File: src/rtl/onebc_runctl.sv
// Run-control sequencer for the 1-bit computer core: boot reset, halt/run/step, PC breakpoint, executed-cycle count.
// Optional PC trace buffer enabled by defining ONEBC_TRACE_EN.
module onebc_runctl #(
  parameter int CNT_W       = 16,
  parameter int RST_CYCLES  = 2,
  parameter int TRACE_DEPTH = 8
) (
  input  logic             clk_i,
  input  logic             rst_i,
  input  logic             run_i,
  input  logic             halt_i,
  input  logic             step_i,
  input  logic             reboot_i,
  input  logic             bp_en_i,
  input  logic [7:0]       bp_adr_i,
  input  logic [7:0]       pc_i,
  output logic             core_rst_o,
  output logic             core_en_o,
  output logic             halted_o,
  output logic             bp_hit_o,
  output logic [CNT_W-1:0] cyc_cnt_o,
  output logic [1:0]       state_o
`ifdef ONEBC_TRACE_EN
  ,
  input  logic             trace_rd_i,
  output logic             trace_vld_o,
  output logic [7:0]       trace_pc_o
`endif
);

  localparam int BCNT_W = $clog2(RST_CYCLES + 1);

  typedef enum logic [1:0] {
    S_BOOT = 2'b00,
    S_HALT = 2'b01,
    S_RUN  = 2'b10,
    S_STEP = 2'b11
  } state_t;

  if (RST_CYCLES < 1) begin : g_rst_cycles_chk
    $error("RST_CYCLES must be at least 1");
  end
  if (TRACE_DEPTH < 2 || (TRACE_DEPTH & (TRACE_DEPTH - 1)) != 0) begin : g_trace_depth_chk
    $error("TRACE_DEPTH must be a power of 2 and at least 2");
  end

  state_t            state, state_nxt;
  logic [BCNT_W-1:0] boot_cnt;
  logic              skip;
  logic              bp_match;
  logic              core_en;
  logic              bp_set, bp_clr, skip_set, skip_clr, boot_clr;

  always_ff @(posedge clk_i) begin
    if (rst_i) state <= S_BOOT;
    else       state <= state_nxt;
  end

  always_comb begin
    state_nxt = state;
    core_en   = 1'b0;
    bp_set    = 1'b0;
    bp_clr    = 1'b0;
    skip_set  = 1'b0;
    skip_clr  = 1'b0;
    boot_clr  = 1'b0;
    // skip masks the breakpoint on the first RUN cycle so a resume at bp_adr executes it once
    bp_match  = (state == S_RUN) && bp_en_i && (pc_i == bp_adr_i) && !skip;
    case (state)
      S_BOOT: begin
        if (boot_cnt == BCNT_W'(RST_CYCLES - 1)) state_nxt = S_HALT;
      end
      S_HALT: begin
        if (halt_i) begin
          state_nxt = S_HALT;
        end else if (step_i) begin
          state_nxt = S_STEP;
          bp_clr    = 1'b1;
          skip_set  = 1'b1;
        end else if (run_i) begin
          state_nxt = S_RUN;
          bp_clr    = 1'b1;
          skip_set  = 1'b1;
        end
      end
      S_RUN: begin
        core_en  = !bp_match;
        skip_clr = 1'b1;
        if (bp_match) begin
          state_nxt = S_HALT;
          bp_set    = 1'b1;
        end else if (halt_i) begin
          state_nxt = S_HALT;
        end
      end
      S_STEP: begin
        core_en   = 1'b1;
        skip_clr  = 1'b1;
        state_nxt = S_HALT;
      end
      default: state_nxt = S_BOOT;
    endcase
    if (reboot_i) begin
      state_nxt = S_BOOT;
      boot_clr  = 1'b1;
    end
  end

  always_ff @(posedge clk_i) begin
    if (rst_i) begin
      boot_cnt  <= '0;
      cyc_cnt_o <= '0;
      bp_hit_o  <= 1'b0;
      skip      <= 1'b0;
    end else begin
      if (boot_clr || state != S_BOOT) boot_cnt <= '0;
      else                              boot_cnt <= boot_cnt + 1'b1;

      if (boot_clr)                          cyc_cnt_o <= '0;
      else if (core_en && cyc_cnt_o != '1)   cyc_cnt_o <= cyc_cnt_o + 1'b1;

      if (boot_cnt != boot_cnt || boot_clr || bp_clr) bp_hit_o <= 1'b0;
      else if (bp_set)                                bp_hit_o <= 1'b1;

      if (skip_set)      skip <= 1'b1;
      else if (skip_clr) skip <= 1'b0;
    end
  end

  assign core_en_o  = core_en;
  assign core_rst_o = (state == S_BOOT);
  assign halted_o   = (state == S_HALT);
  assign state_o    = state;

`ifdef ONEBC_TRACE_EN
  localparam int TP_W = $clog2(TRACE_DEPTH);

  logic [7:0]      trace_mem [TRACE_DEPTH];
  logic [TP_W-1:0] wr_ptr, rd_ptr;
  logic [TP_W:0]   trace_cnt;
  logic            trace_full, trace_pop;

  assign trace_full = (trace_cnt == (TP_W + 1)'(TRACE_DEPTH));
  assign trace_pop  = trace_rd_i && (state == S_HALT) && (trace_cnt != '0);

  // Writes only happen with core_en (never in HALT), so a pop and a push never coincide
  always_ff @(posedge clk_i) begin
    if (rst_i || state_nxt == S_BOOT) begin
      wr_ptr    <= '0;
      rd_ptr    <= '0;
      trace_cnt <= '0;
    end else if (core_en) begin
      wr_ptr <= wr_ptr + 1'b1;
      if (trace_full) rd_ptr    <= rd_ptr + 1'b1;
      else            trace_cnt <= trace_cnt + 1'b1;
    end else if (trace_pop) begin
      rd_ptr    <= rd_ptr + 1'b1;
      trace_cnt <= trace_cnt - 1'b1;
    end
  end

  always_ff @(posedge clk_i) begin
    if (core_en) trace_mem[wr_ptr] <= pc_i;
  end

  assign trace_vld_o = (trace_cnt != '0);
  assign trace_pc_o  = trace_mem[rd_ptr];
`endif

endmodule

File: config.mk
export PLATFORM = ihp-sg13g2
export DESIGN_NAME = onebc_runctl
export DESIGN_NICKNAME = d
export VERILOG_FILES = /design/src/rtl/onebc_runctl.sv
export SDC_FILE = /design/constraint.sdc
export NUM_CORES = 1
export LEC_CHECK = 0
export ABC_AREA = 1
export BUFFER_PORTS_ARGS = -buffer_cell sg13g2_buf_4
export CAP_MARGIN = 5
export CORE_UTILIZATION = 52
export CTS_CLUSTER_DIAMETER = 50
export DETAILED_ROUTE_END_ITERATION = 12
export PLACE_DENSITY = 0.91
export SYNTH_ARGS = -nofsm -noshare
export SYNTH_HDL_FRONTEND = slang
export SYNTH_SLANG_ARGS = --single-unit
File: constraint.sdc
create_clock -name clk_i -period 1.55 [get_ports clk_i]
set_input_delay 0.155 -clock clk_i [delete_from_list [all_inputs] [get_ports clk_i]]
set_output_delay 0.155 -clock clk_i [all_outputs]
set_load 0.02 [all_outputs]
Word level (Yosys, flattened, before mapping)
Index checks and enable logic that the tools add are counted.
{"block": "word_totals", "out_inout_bits": 22, "input_bits": 23, "regBits": 22, "word_cells": 51}
{"block": "op_classes", "muxes": 18, "addsub": 2, "eq_ne": 9, "reduce_logical": 17}
{"cell": "$add 16x1->16 const B", "n": 1}
{"cell": "$ne 16x16->1 const B", "n": 1}
{"cell": "$mux 2", "n": 6}
{"cell": "$mux 1", "n": 10}
{"cell": "$reduce_or 2->1", "n": 5}
{"cell": "$eq 8x8->1", "n": 1}
{"cell": "$pmux 2 s4", "n": 1}
{"cell": "$eq 2x1->1 const B", "n": 2}
{"cell": "$eq 2x2->1 const B", "n": 2}
{"cell": "$logic_and 1x1->1", "n": 4}
{"cell": "$ne 4x4->1 const B", "n": 1}
{"cell": "$reduce_bool 2->1", "n": 2}
{"cell": "$ne 3x3->1 const B", "n": 1}
{"cell": "$reduce_and 3->1", "n": 1}
{"cell": "$add 2x1->2 const B", "n": 1}
{"cell": "$logic_not 1->1", "n": 2}
{"cell": "$logic_not 2->1", "n": 1}
{"cell": "$logic_or 1x1->1", "n": 2}
{"cell": "$ne 2x1->1 const B", "n": 1}
{"cell": "$pmux 1 s2", "n": 1}

Longest topological paths before layout
Gate-level depths: netlist of the first run.
{"block": "logic_depth", "ltp_word": 7, "mapped_depth": 12, "depth_no_buf": 11}

Worst setup path after synthesis of the first run
OpenSTA, ideal clock, no wires.
{"block": "synth_path", "path_kind": "register -> register", "start": "register cyc_cnt_o[1]", "end": "register cyc_cnt_o[1]", "path_stages_with_launch": 13, "required_ns": 1.429, "path_slack_ns": 0.044, "setup_time_ns": 0.121, "arrival_time_ns": 1.385, "cell_sequence": "dfrbpq_1 nand2_2 nor3_2 nand4_1 nor3_2 nand3_1 nor3_2 nand3_1 buf_4 buf_16 nand2_2 nand2_1 a21oi_2"}
{"block": "synth_via", "elab_chain_cells": 2, "elab_cells_between_ends": 3, "classes_between": "1 x add/sub; 1 x eq/ne; 1 x reduce/logical"}
{"element": "from (decl)", "line": "21", "rtl": "output logic [CNT_W-1:0] cyc_cnt_o,"}
{"element": "from (signal assigned)", "line": "120", "rtl": "else if (core_en && cyc_cnt_o != '1) cyc_cnt_o <= cyc_cnt_o + 1'b1;"}
{"element": "branches (longest 2 deep; another with $add 16x1->16)"}
Several ways; the timed one is not identified.
A chain may end at the register's enable or synchronous reset.

Worst setup path in the final report of the first run
{"block": "layout_path", "start": "register cyc_cnt_o[0]", "end": "register cyc_cnt_o[2]"}
Same word-level chain as after synthesis.

==> flow_summary.yaml, run 1 <==
layout:
  layout.nets: 276
  layout.cells.most_common_list: "sg13g2_buf_4, sg13g2_inv_1, sg13g2_nand2_1"
  final-instance-count-excl-fill: 253
  layout.cells.most_common: "sg13g2_buf_4"
  antenna_cells: 0
  area.growth.synth_to_final_pct: 42.2
  share_of_the_core_filled_with_cells_pct: 77.7
  post_route_cells_drive_above_1_share_pct: 30.4
yosys:
  synth.cell_area_um2: 2340
  synthTopCellsByArea: "sg13g2_dfrbpq_1, sg13g2_nand2_1, sg13g2_nor2_1"
  ys_seq_elements: 22
  syn-mean-instance-area_um2: 14.4
  synthCells: 163
  ys_seq_area_share_pct: 46.0
  synthDominantAreaCellType: "sg13g2_dfrbpq_1"
  portion_of_synthesized_cell_area_occupied_by_the_leading_cell_type_pct: 46.0
  yosys_warning_count: 1
  netlist-cell-type-count: 24
critical_path:
  timing.critical_path.from_type: "flip-flop"
  required_ns: 1.62
  setup.worst_path.start: "cyc_cnt_o[0]"
  worstPathMaxFanout: 7
  timing.critical_path.to_type: "flip-flop"
  timing.rr.start: "cyc_cnt_o[0]"
  worst-setup-path-type: "reg2reg"
  critical_path_arrival_ns: 1.56
placed_design:
  gp_congestion: 0.545
  placed_cells: 238
  port_buffers: 44
  hpwl_after_dpl_um: 3680
detailed_routing:
  totalWireLength_um: 4550
  initialDrtViolationCount: 55
  ant_nets: 0
  first_pass_iters: 4
  detail_route.drc_violations: 0
  vias: 1239
  route.detailed.vias_per_inst: 4.90
  wire_per_inst_um: 18.0
floorplan:
  initial_utilization_pct: 54.6
  floorplan.die_area_um2: 10400
  floorplan.io_pins: 45
  row_count: 17
  coreArea_um2: 4290
  tapcell.inserted: 0
  die_width_um: 102
  fp.dieH_um: 102
global_route:
  antenna_found_initial: 0
  globalRouteTotalUtil_pct: 6.28
  first_global_vias: 1291
  gr-total-overflow: 0
  grt_first_pass_wirelength_um: 7260
  largest_net_degree_at_the_start_of_global_routing: 9
sta:
  fmax_mhz: 671
  clock_skew_ns: 0.00857
  final.period_utilization_pct: 96.1
  final-setup-viol-count: 0
  timing.max_slew.rel_slack_pct: 92.3
  max_fanout_violation_count: 0
  finalHoldViolCount: 0
  worst_slew_pin_slew_ns: 0.194
  rsz_0062_raised_after_global_routing: "yes"
  finalMaxSlewViolations: 0
  final_period_minus_worst_setup_slack_ns: 1.49
  tns_ns: 0
cts:
  clock_sink_count: 22
  clock_tree_from_tritoncts: "built"
  cts.reportedPaths.clkPinSlew_ns: 0.07
  max-clock-path-buffers: 2
  cts_inserted_buffers: 5
  clock_tree.root_cell: "sg13g2_buf_2"
  htree_num_levels: 2
  insertion_delay_ns: 0.20
power:
  total_power_uw: 1030
  power.ir.vdd_worst_v: 0.00359
  power_leakage_uw: 0.0800
  power.density_nw_per_um2: 309
outcome:
  run_status: "complete, no violations"
min_path:
  holdCritPathClass: "in2reg"
  hp-start: "rst_i"
job:
  max-cap-violations: 0
[per-stage QoR]
stage	worst slack [ns]	cell area (um^2)	hold WS, ns
after CTS	0.0568	3220	0.0640
after global routing	-0.0495	3330	0.0396
after floorplan	0.0440	2490	0.208
final	0.0604	3330	0.0741
after global placement	0.0747	3150	0.252
after detailed placement	-0.0277	3150	0.256
[power by group]
part,total [uW],switching (uW),internal [uW]
logic,76.8,34.0,42.8
clock network,184,116,68.3
registers,767,1.36,766
[cell families (layout without fill, tap and decap cells)]
kind of cell    Yosys count  after routing  synth area share (%)
other cells               1             22                 0.310
flops                    22             22                  46.0
buf+inv                  25             94                  8.91
simple gates             84             84                  30.2
compound gates           23             23                  9.60
xor+xnor                  8              8                  4.96
[flip-flops by register name (all words and copies together), names as in the netlist]
| register | cells |
|---|---|
| bp_hit_o | 1 |
| cyc_cnt_o | 16 |
| skip | 1 |
| boot_cnt | 2 |
| state_o | 2 |
[worst max-delay path: stages, from the launching register on]
cell and delay (ns):
sg13g2_dfrbpq_2 0.22, sg13g2_nand2_2 0.07, sg13g2_nor3_2 0.11, sg13g2_nand4_1 0.15
sg13g2_nor3_2 0.11, sg13g2_nand3_1 0.13, sg13g2_nor3_2 0.11, sg13g2_nand3_1 0.10
sg13g2_buf_4 0.11, sg13g2_buf_2 0.09, sg13g2_nand2_2 0.04, sg13g2_nand2_2 0.05
sg13g2_a21oi_2 0.06
[what timing repair did]
item / in CTS / in global routing
endpoints found under the hold margin: 0 / 0
gates cloned: 0 / 0
pin swaps: 1 / 1
hold buffers: 0 / 0
setup buffers: 1 / 7
gates resized for setup: 0 / 15
setup endpoints to repair: 12 / 17
[Yosys cell counts, drive strengths merged]
| master | n |
|---|---|
| buf | 3 |
| nand3 | 8 |
| xor2 | 3 |
| a21oi | 18 |
| inv | 22 |
| nor4 | 2 |
| nor2b | 3 |
| dfrbpq | 22 |
| xnor2 | 5 |
| nand2 | 32 |
| nor3 | 7 |
| and2 | 1 |
| nand2b | 5 |
| nor2 | 24 |
| o21ai | 2 |
| a22oi | 3 |
| tiehi | 1 |
| nand4 | 2 |
[per-layer routing]
metal | vias to the layer above | track usage (%) | wire length [um]
Metal4 | 0 | 0 | 86
Metal2 | 530 | 16.9 | 2620
Metal3 | 10 | 9.32 | 1840
Metal1 | 699 | - | -
Metal5 | - | 0 | 0
[cell type report]
cell class              instances  area [um^2]
multi-input cells             115         1090
flip-flops and latches         22         1080
fillers                       205          956
repair buffers                 65          820
tie cells                      22          160
inverters                      22          125
clock buffers                   5         45.4
clock inverters                 2         10.9
[worst paths after layout]
check            endpoint  slack (ns)  cells after the start
min reg2reg   boot_cnt[0]        0.27                      1
min                  skip        0.07                      2
max reg2reg  cyc_cnt_o[2]        0.06                     12
max          cyc_cnt_o[2]        0.06                     12
No activity file was read; power rests on OpenSTA's default activity.
==> inputs of run 2 (changes only) <==
MAX_ROUTING_LAYER = Metal4   (was not set)
==> run 2 against run 1 <==
  * Via count down 0.81%
  * Global-route usage up 2.5 points
  * Die area unchanged
  * Utilization unchanged
  * First-iteration DRC count up 29%
  * Clock-buffer cell count unchanged
  * Critical path depth unchanged
  * Total power about the same
  * Clock skew about the same
  * Critical endpoint is now cyc_cnt_o[5]
==> flow_summary.yaml, run 2 (same netlist as run 1, synthesis figures left out) <==
global_route:
  gr-total-overflow: 0
  grt_first_pass_wirelength_um: 7260
  antenna_found_initial: 0
  largest_net_degree_at_the_start_of_global_routing: 9
  first_global_vias: 1300
  globalRouteTotalUtil_pct: 8.80
min_path:
  holdCritPathClass: "in2reg"
cts:
  htree_num_levels: 2
  clock_tree_from_tritoncts: "built"
  cts_inserted_buffers: 5
  insertion_delay_ns: 0.20
  clock_tree.root_cell: "sg13g2_buf_2"
  clock_sink_count: 22
  max-clock-path-buffers: 2
  cts.reportedPaths.clkPinSlew_ns: 0.07
  number_of_buffers_inserted_by_hold_repair_at_cts: 0
detailed_routing:
  vias: 1229
  totalWireLength_um: 4560
  first_pass_iters: 4
  metal3WireLength_um: 1820
  wire_per_inst_um: 18.0
  wl_metal2_um: 2660
  wl_metal4_um: 71
  detail_route.drc_violations: 0
  ant_nets: 0
  initialDrtViolationCount: 71
  route.detailed.vias_per_inst: 4.86
critical_path:
  timing.critical_path.from_type: "flip-flop"
  worst-setup-path-type: "reg2reg"
  critical_path_arrival_ns: 1.56
  required_ns: 1.63
  worstPathMaxFanout: 7
  timing.critical_path.to_type: "flip-flop"
power:
  power_leakage_uw: 0.0800
  power.ir.vdd_worst_v: 0.00359
  total_power_uw: 1030
  power.density_nw_per_um2: 309
sta:
  final.period_utilization_pct: 95.9
  fmax_mhz: 673
  max_fanout_violation_count: 0
  finalMaxSlewViolations: 0
  finalHoldViolCount: 0
  worst_slew_pin_slew_ns: 0.199
  final_period_minus_worst_setup_slack_ns: 1.49
  rsz_0062_raised_after_global_routing: "yes"
  clock_skew_ns: 0.00868
  final-setup-viol-count: 0
  timing.max_slew.rel_slack_pct: 92.1
layout:
  largest_register: "cyc_cnt_o"
  largest_register_ffs: 16
  filler_cell_count: 205
  area.growth.synth_to_final_pct: 42.2
  antenna_cells: 0
  layout.cells.most_common_list: "sg13g2_buf_4, sg13g2_inv_1, sg13g2_nand2_1"
  design_area_final_um2: 3330
  layout.cells.most_common: "sg13g2_buf_4"
  post_route_cells_drive_above_1_share_pct: 30.4
  layout.nets: 276
floorplan:
  floorplan.die_area_um2: 10400
  row_count: 17
  fp.dieH_um: 102
  floorplan.io_pins: 45
  tapcell.inserted: 0
  initial_utilization_pct: 54.6
  coreArea_um2: 4290
  die_width_um: 102
placed_design:
  hpwl_after_dpl_um: 3680
  post_dp_cell_area_um2: 3150
  port_buffers: 44
  gp_congestion: 0.678
job:
  max-cap-violations: 0
outcome:
  run_status: "complete, no violations"
==> run 2: cell counts in the layout (fill, tap and decap cells not counted) <==
Identical to the previous run, type by type.
==> run 2: per-layer routing <==
metal	up-vias	share of wire, %	GRT usage (%)
Metal5	-	0	-
Metal3	8	40	9.32
Metal1	699	-	-
Metal2	522	58	16.9
Metal4	0	1.6	0
==> run 2: power by group <==
group          total (uW)  internal [uW]  switching, uW
clock network         184           68.3            116
logic                76.9           42.8           34.1
registers             767            766           1.33
==> run 2: area by class of cell <==
cell class              instances  area (um^2)  share of cell area [%]
flip-flops and latches         22         1080                    32.5
inverters                      22          125                    3.76
repair buffers                 65          820                    24.6
clock inverters                 2         10.9                   0.327
multi-input cells             115         1090                    32.6
tie cells                      22          160                    4.79
clock buffers                   5         45.4                    1.36
==> run 2: final timing paths <==
kind	cells after the start	slack, ns	endpoint	start
setup / recovery	12	0.06	cyc_cnt_o[5]	cyc_cnt_o[0]
hold / removal	2	0.07	skip	rst_i
setup reg to reg	12	0.06	cyc_cnt_o[5]	cyc_cnt_o[0]
hold reg to reg	1	0.27	boot_cnt[0]	boot_cnt[0]
==> run 2: critical path, cell delays in order (launching register included) <==
cell and delay [ns]:
sg13g2_dfrbpq_2 0.22, sg13g2_nand2_2 0.07, sg13g2_nor3_2 0.11, sg13g2_nand4_1 0.15
sg13g2_nor3_2 0.11, sg13g2_nand3_1 0.13, sg13g2_nor3_2 0.11, sg13g2_nand3_1 0.10
sg13g2_buf_4 0.11, sg13g2_buf_8 0.08, sg13g2_nand3_1 0.05, sg13g2_nand2_1 0.06
sg13g2_nor2_2 0.05
==> run 2: stage by stage <==
stage / utilization (%) / hold WS (ns) / worst slack [ns] / instances / setup TNS, ns
after global placement: 73.5 / 0.252 / 0.0747 / 238 / 0
final: 77.7 / 0.0741 / 0.0639 / 253 / 0
after detailed placement: 73.5 / 0.256 / -0.0277 / 238 / -0.0746
after CTS: 75.2 / 0.0640 / 0.0568 / 246 / 0
after floorplan: - / 0.208 / 0.0440 / 184 / 0
after global routing: 77.7 / 0.0396 / -0.0495 / 253 / -0.437
==> run 2: timing repair <==
action | 4_1_cts | 5_1_grt
setup buffers | 1 | 7
resized for setup | 0 | 15
hold endpoints to repair | 0 | 0
setup endpoints to repair | 12 | 17
pin swaps | 1 | 1
==> inputs of run 3 (changes only) <==
GPL_TIMING_DRIVEN = 0   (was not set)
==> run 3 against run 2 <==
  * The flow now finishes with violations (negative setup slack)
  * Final cell count grew 5.1%
  * Flip-flop and latch count is the same
  * Register-to-register slack lost 0.10 ns
  * Sequential power is essentially flat
  * Hold slack lost 0.00063 ns
  * Die area is the same
  * Via count grew 13%
  * Sequential share of layout area shrank 1.8 points
  * Design area grew 6.3%
  * Highest routed layer unchanged
==> flow_summary.yaml, run 3 (same netlist as run 1, synthesis figures left out) <==
outcome:
  run_status: "complete, but fails checks"
  violations: "negative setup slack"
power:
  power.ir.vdd_worst_v: 0.00322
  power_leakage_uw: 0.0727
  total_power_uw: 1040
  power.density_nw_per_um2: 293
layout:
  layout.cells.most_common: "sg13g2_buf_4"
  post_route_cells_drive_above_1_share_pct: 33.5
  filler_cell_count: 178
  largest_register: "cyc_cnt_o"
  largest_register_ffs: 16
  area.growth.synth_to_final_pct: 51.2
  layout.cells.most_common_list: "sg13g2_buf_4, sg13g2_buf_1, sg13g2_inv_1, sg13g2_tiehi"
  antenna_cells: 0
  design_area_final_um2: 3540
  layout.nets: 289
sta:
  timing.max_slew.rel_slack_pct: 91.2
  final_period_minus_worst_setup_slack_ns: 1.59
  layout_setup_ws_ns: -0.0400
  max_fanout_violation_count: 0
  fmax_mhz: 629
  final.period_utilization_pct: 103
  finalHoldViolCount: 0
  rsz_0062_raised_after_global_routing: "yes"
  finalMaxSlewViolations: 0
  timing.hold.ws_ns: 0.0735
  clock_skew_ns: 0.00770
  final-setup-viol-count: 5
  worst_slew_pin_slew_ns: 0.221
global_route:
  gr-total-overflow: 0
  grt_first_pass_wirelength_um: 8500
  antenna_found_initial: 0
  largest_net_degree_at_the_start_of_global_routing: 9
  first_global_vias: 1335
  globalRouteTotalUtil_pct: 10.5
floorplan:
  initial_utilization_pct: 54.6
  row_count: 17
  fp.dieH_um: 102
  coreArea_um2: 4290
  tapcell.inserted: 0
  die_width_um: 102
  floorplan.die_area_um2: 10400
  floorplan.io_pins: 45
cts:
  max-clock-path-buffers: 2
  clock_tree_from_tritoncts: "built"
  insertion_delay_ns: 0.20
  cts.reportedPaths.clkPinSlew_ns: 0.07
  htree_num_levels: 2
  cts_inserted_buffers: 5
  clock_sink_count: 22
  number_of_buffers_inserted_by_hold_repair_at_cts: 0
  clock_tree.root_cell: "sg13g2_buf_2"
detailed_routing:
  totalWireLength_um: 5530
  initialDrtViolationCount: 133
  vias: 1383
  first_pass_iters: 4
  ant_nets: 0
  wire_per_inst_um: 20.8
  route.detailed.vias_per_inst: 5.20
  detail_route.drc_violations: 0
critical_path:
  required_ns: 1.62
  worst-setup-path-type: "reg2reg"
  timing.critical_path.to_type: "flip-flop"
  worstPathMaxFanout: 2
  timing.rr.start: "cyc_cnt_o[1]"
  timing.critical_path.from_type: "flip-flop"
  setup.worst_path.start: "cyc_cnt_o[1]"
  critical_path_arrival_ns: 1.66
placed_design:
  hpwl_after_dpl_um: 3730
  gp_congestion: 0.672
  port_buffers: 44
  post_dp_cell_area_um2: 3160
job:
  max-cap-violations: 0
min_path:
  hp-start: "rst_i"
  holdCritPathClass: "in2reg"
==> run 3: cell types whose count changed in the layout (fill, tap and decap cells not counted), sizes merged <==
| cell | previous run | this run |
|---|---|---|
| buf | 70 | 83 |
==> run 3: through the flow <==
step / std cells / worst slack (ns) / setup TNS [ns] / util, %
CTS: 261 / -0.0253 / -0.0651 / 80.0
detailed placement: 232 / -0.252 / -1.96 / 73.8
finish: 266 / -0.0400 / -0.115 / 82.6
global route: 266 / -0.179 / -2.17 / 82.6
global placement: 228 / -0.0555 / -0.426 / 73.1
floorplan: 184 / 0.0440 / 0 / -
==> run 3: power by group <==
part | switching, uW | total (uW) | internal, uW
clock network | 122 | 190 | 68.4
logic | 36.1 | 80.9 | 44.8
registers | 1.42 | 767 | 766
total | 159 | 1040 | 879
==> run 3: worst max-delay path, cell delays in order, from the launching register on <==
cell and delay (ns):
sg13g2_dfrbpq_2 0.21, sg13g2_nand2_2 0.06, sg13g2_nor3_2 0.10, sg13g2_nand4_1 0.17
sg13g2_nor3_2 0.13, sg13g2_nand3_1 0.14, sg13g2_buf_1 0.11, sg13g2_buf_1 0.07
sg13g2_buf_1 0.07, sg13g2_buf_1 0.09, sg13g2_nor2_2 0.06, sg13g2_xnor2_1 0.09
sg13g2_nand3_1 0.10, sg13g2_a21oi_2 0.08
==> run 3: final timing paths <==
| check | slack, ns | cells after the start | endpoint |
|---|---|---|---|
| setup / recovery | -0.04 | 13 | cyc_cnt_o[12] |
| hold / removal | 0.07 | 2 | skip |
| setup reg to reg | -0.04 | 13 | cyc_cnt_o[12] |
| hold reg to reg | 0.28 | 1 | boot_cnt[0] |
==> run 3: final cells by class <==
type                       instances  area (um^2)  area share, %
inverter                          22          127           3.59
tie                               22          160           4.51
sequential                        22         1090           30.7
buffer                             3         83.5           2.36
clock buffer                       5         45.4           1.28
timing repair buffer              75          913           25.8
multi-input combinational        115         1120           31.5
clock inverter                     2         10.9          0.307
==> run 3: repair_timing <==
action | CTS | global route
resized for setup | 9 | 21
setup buffers | 23 | 9
setup endpoints to repair | 17 | 17
pin swaps | 10 | 7
==> run 3: routing by layer <==
| layer | routed length (um) | global-route usage (%) | up-vias |
|---|---|---|---|
| Metal5 | 0 | - | - |
| Metal4 | 483 | 1.08 | 0 |
| Metal3 | 2100 | 9.66 | 80 |
| Metal2 | 2950 | 21.2 | 582 |
| Metal1 | - | - | 721 |
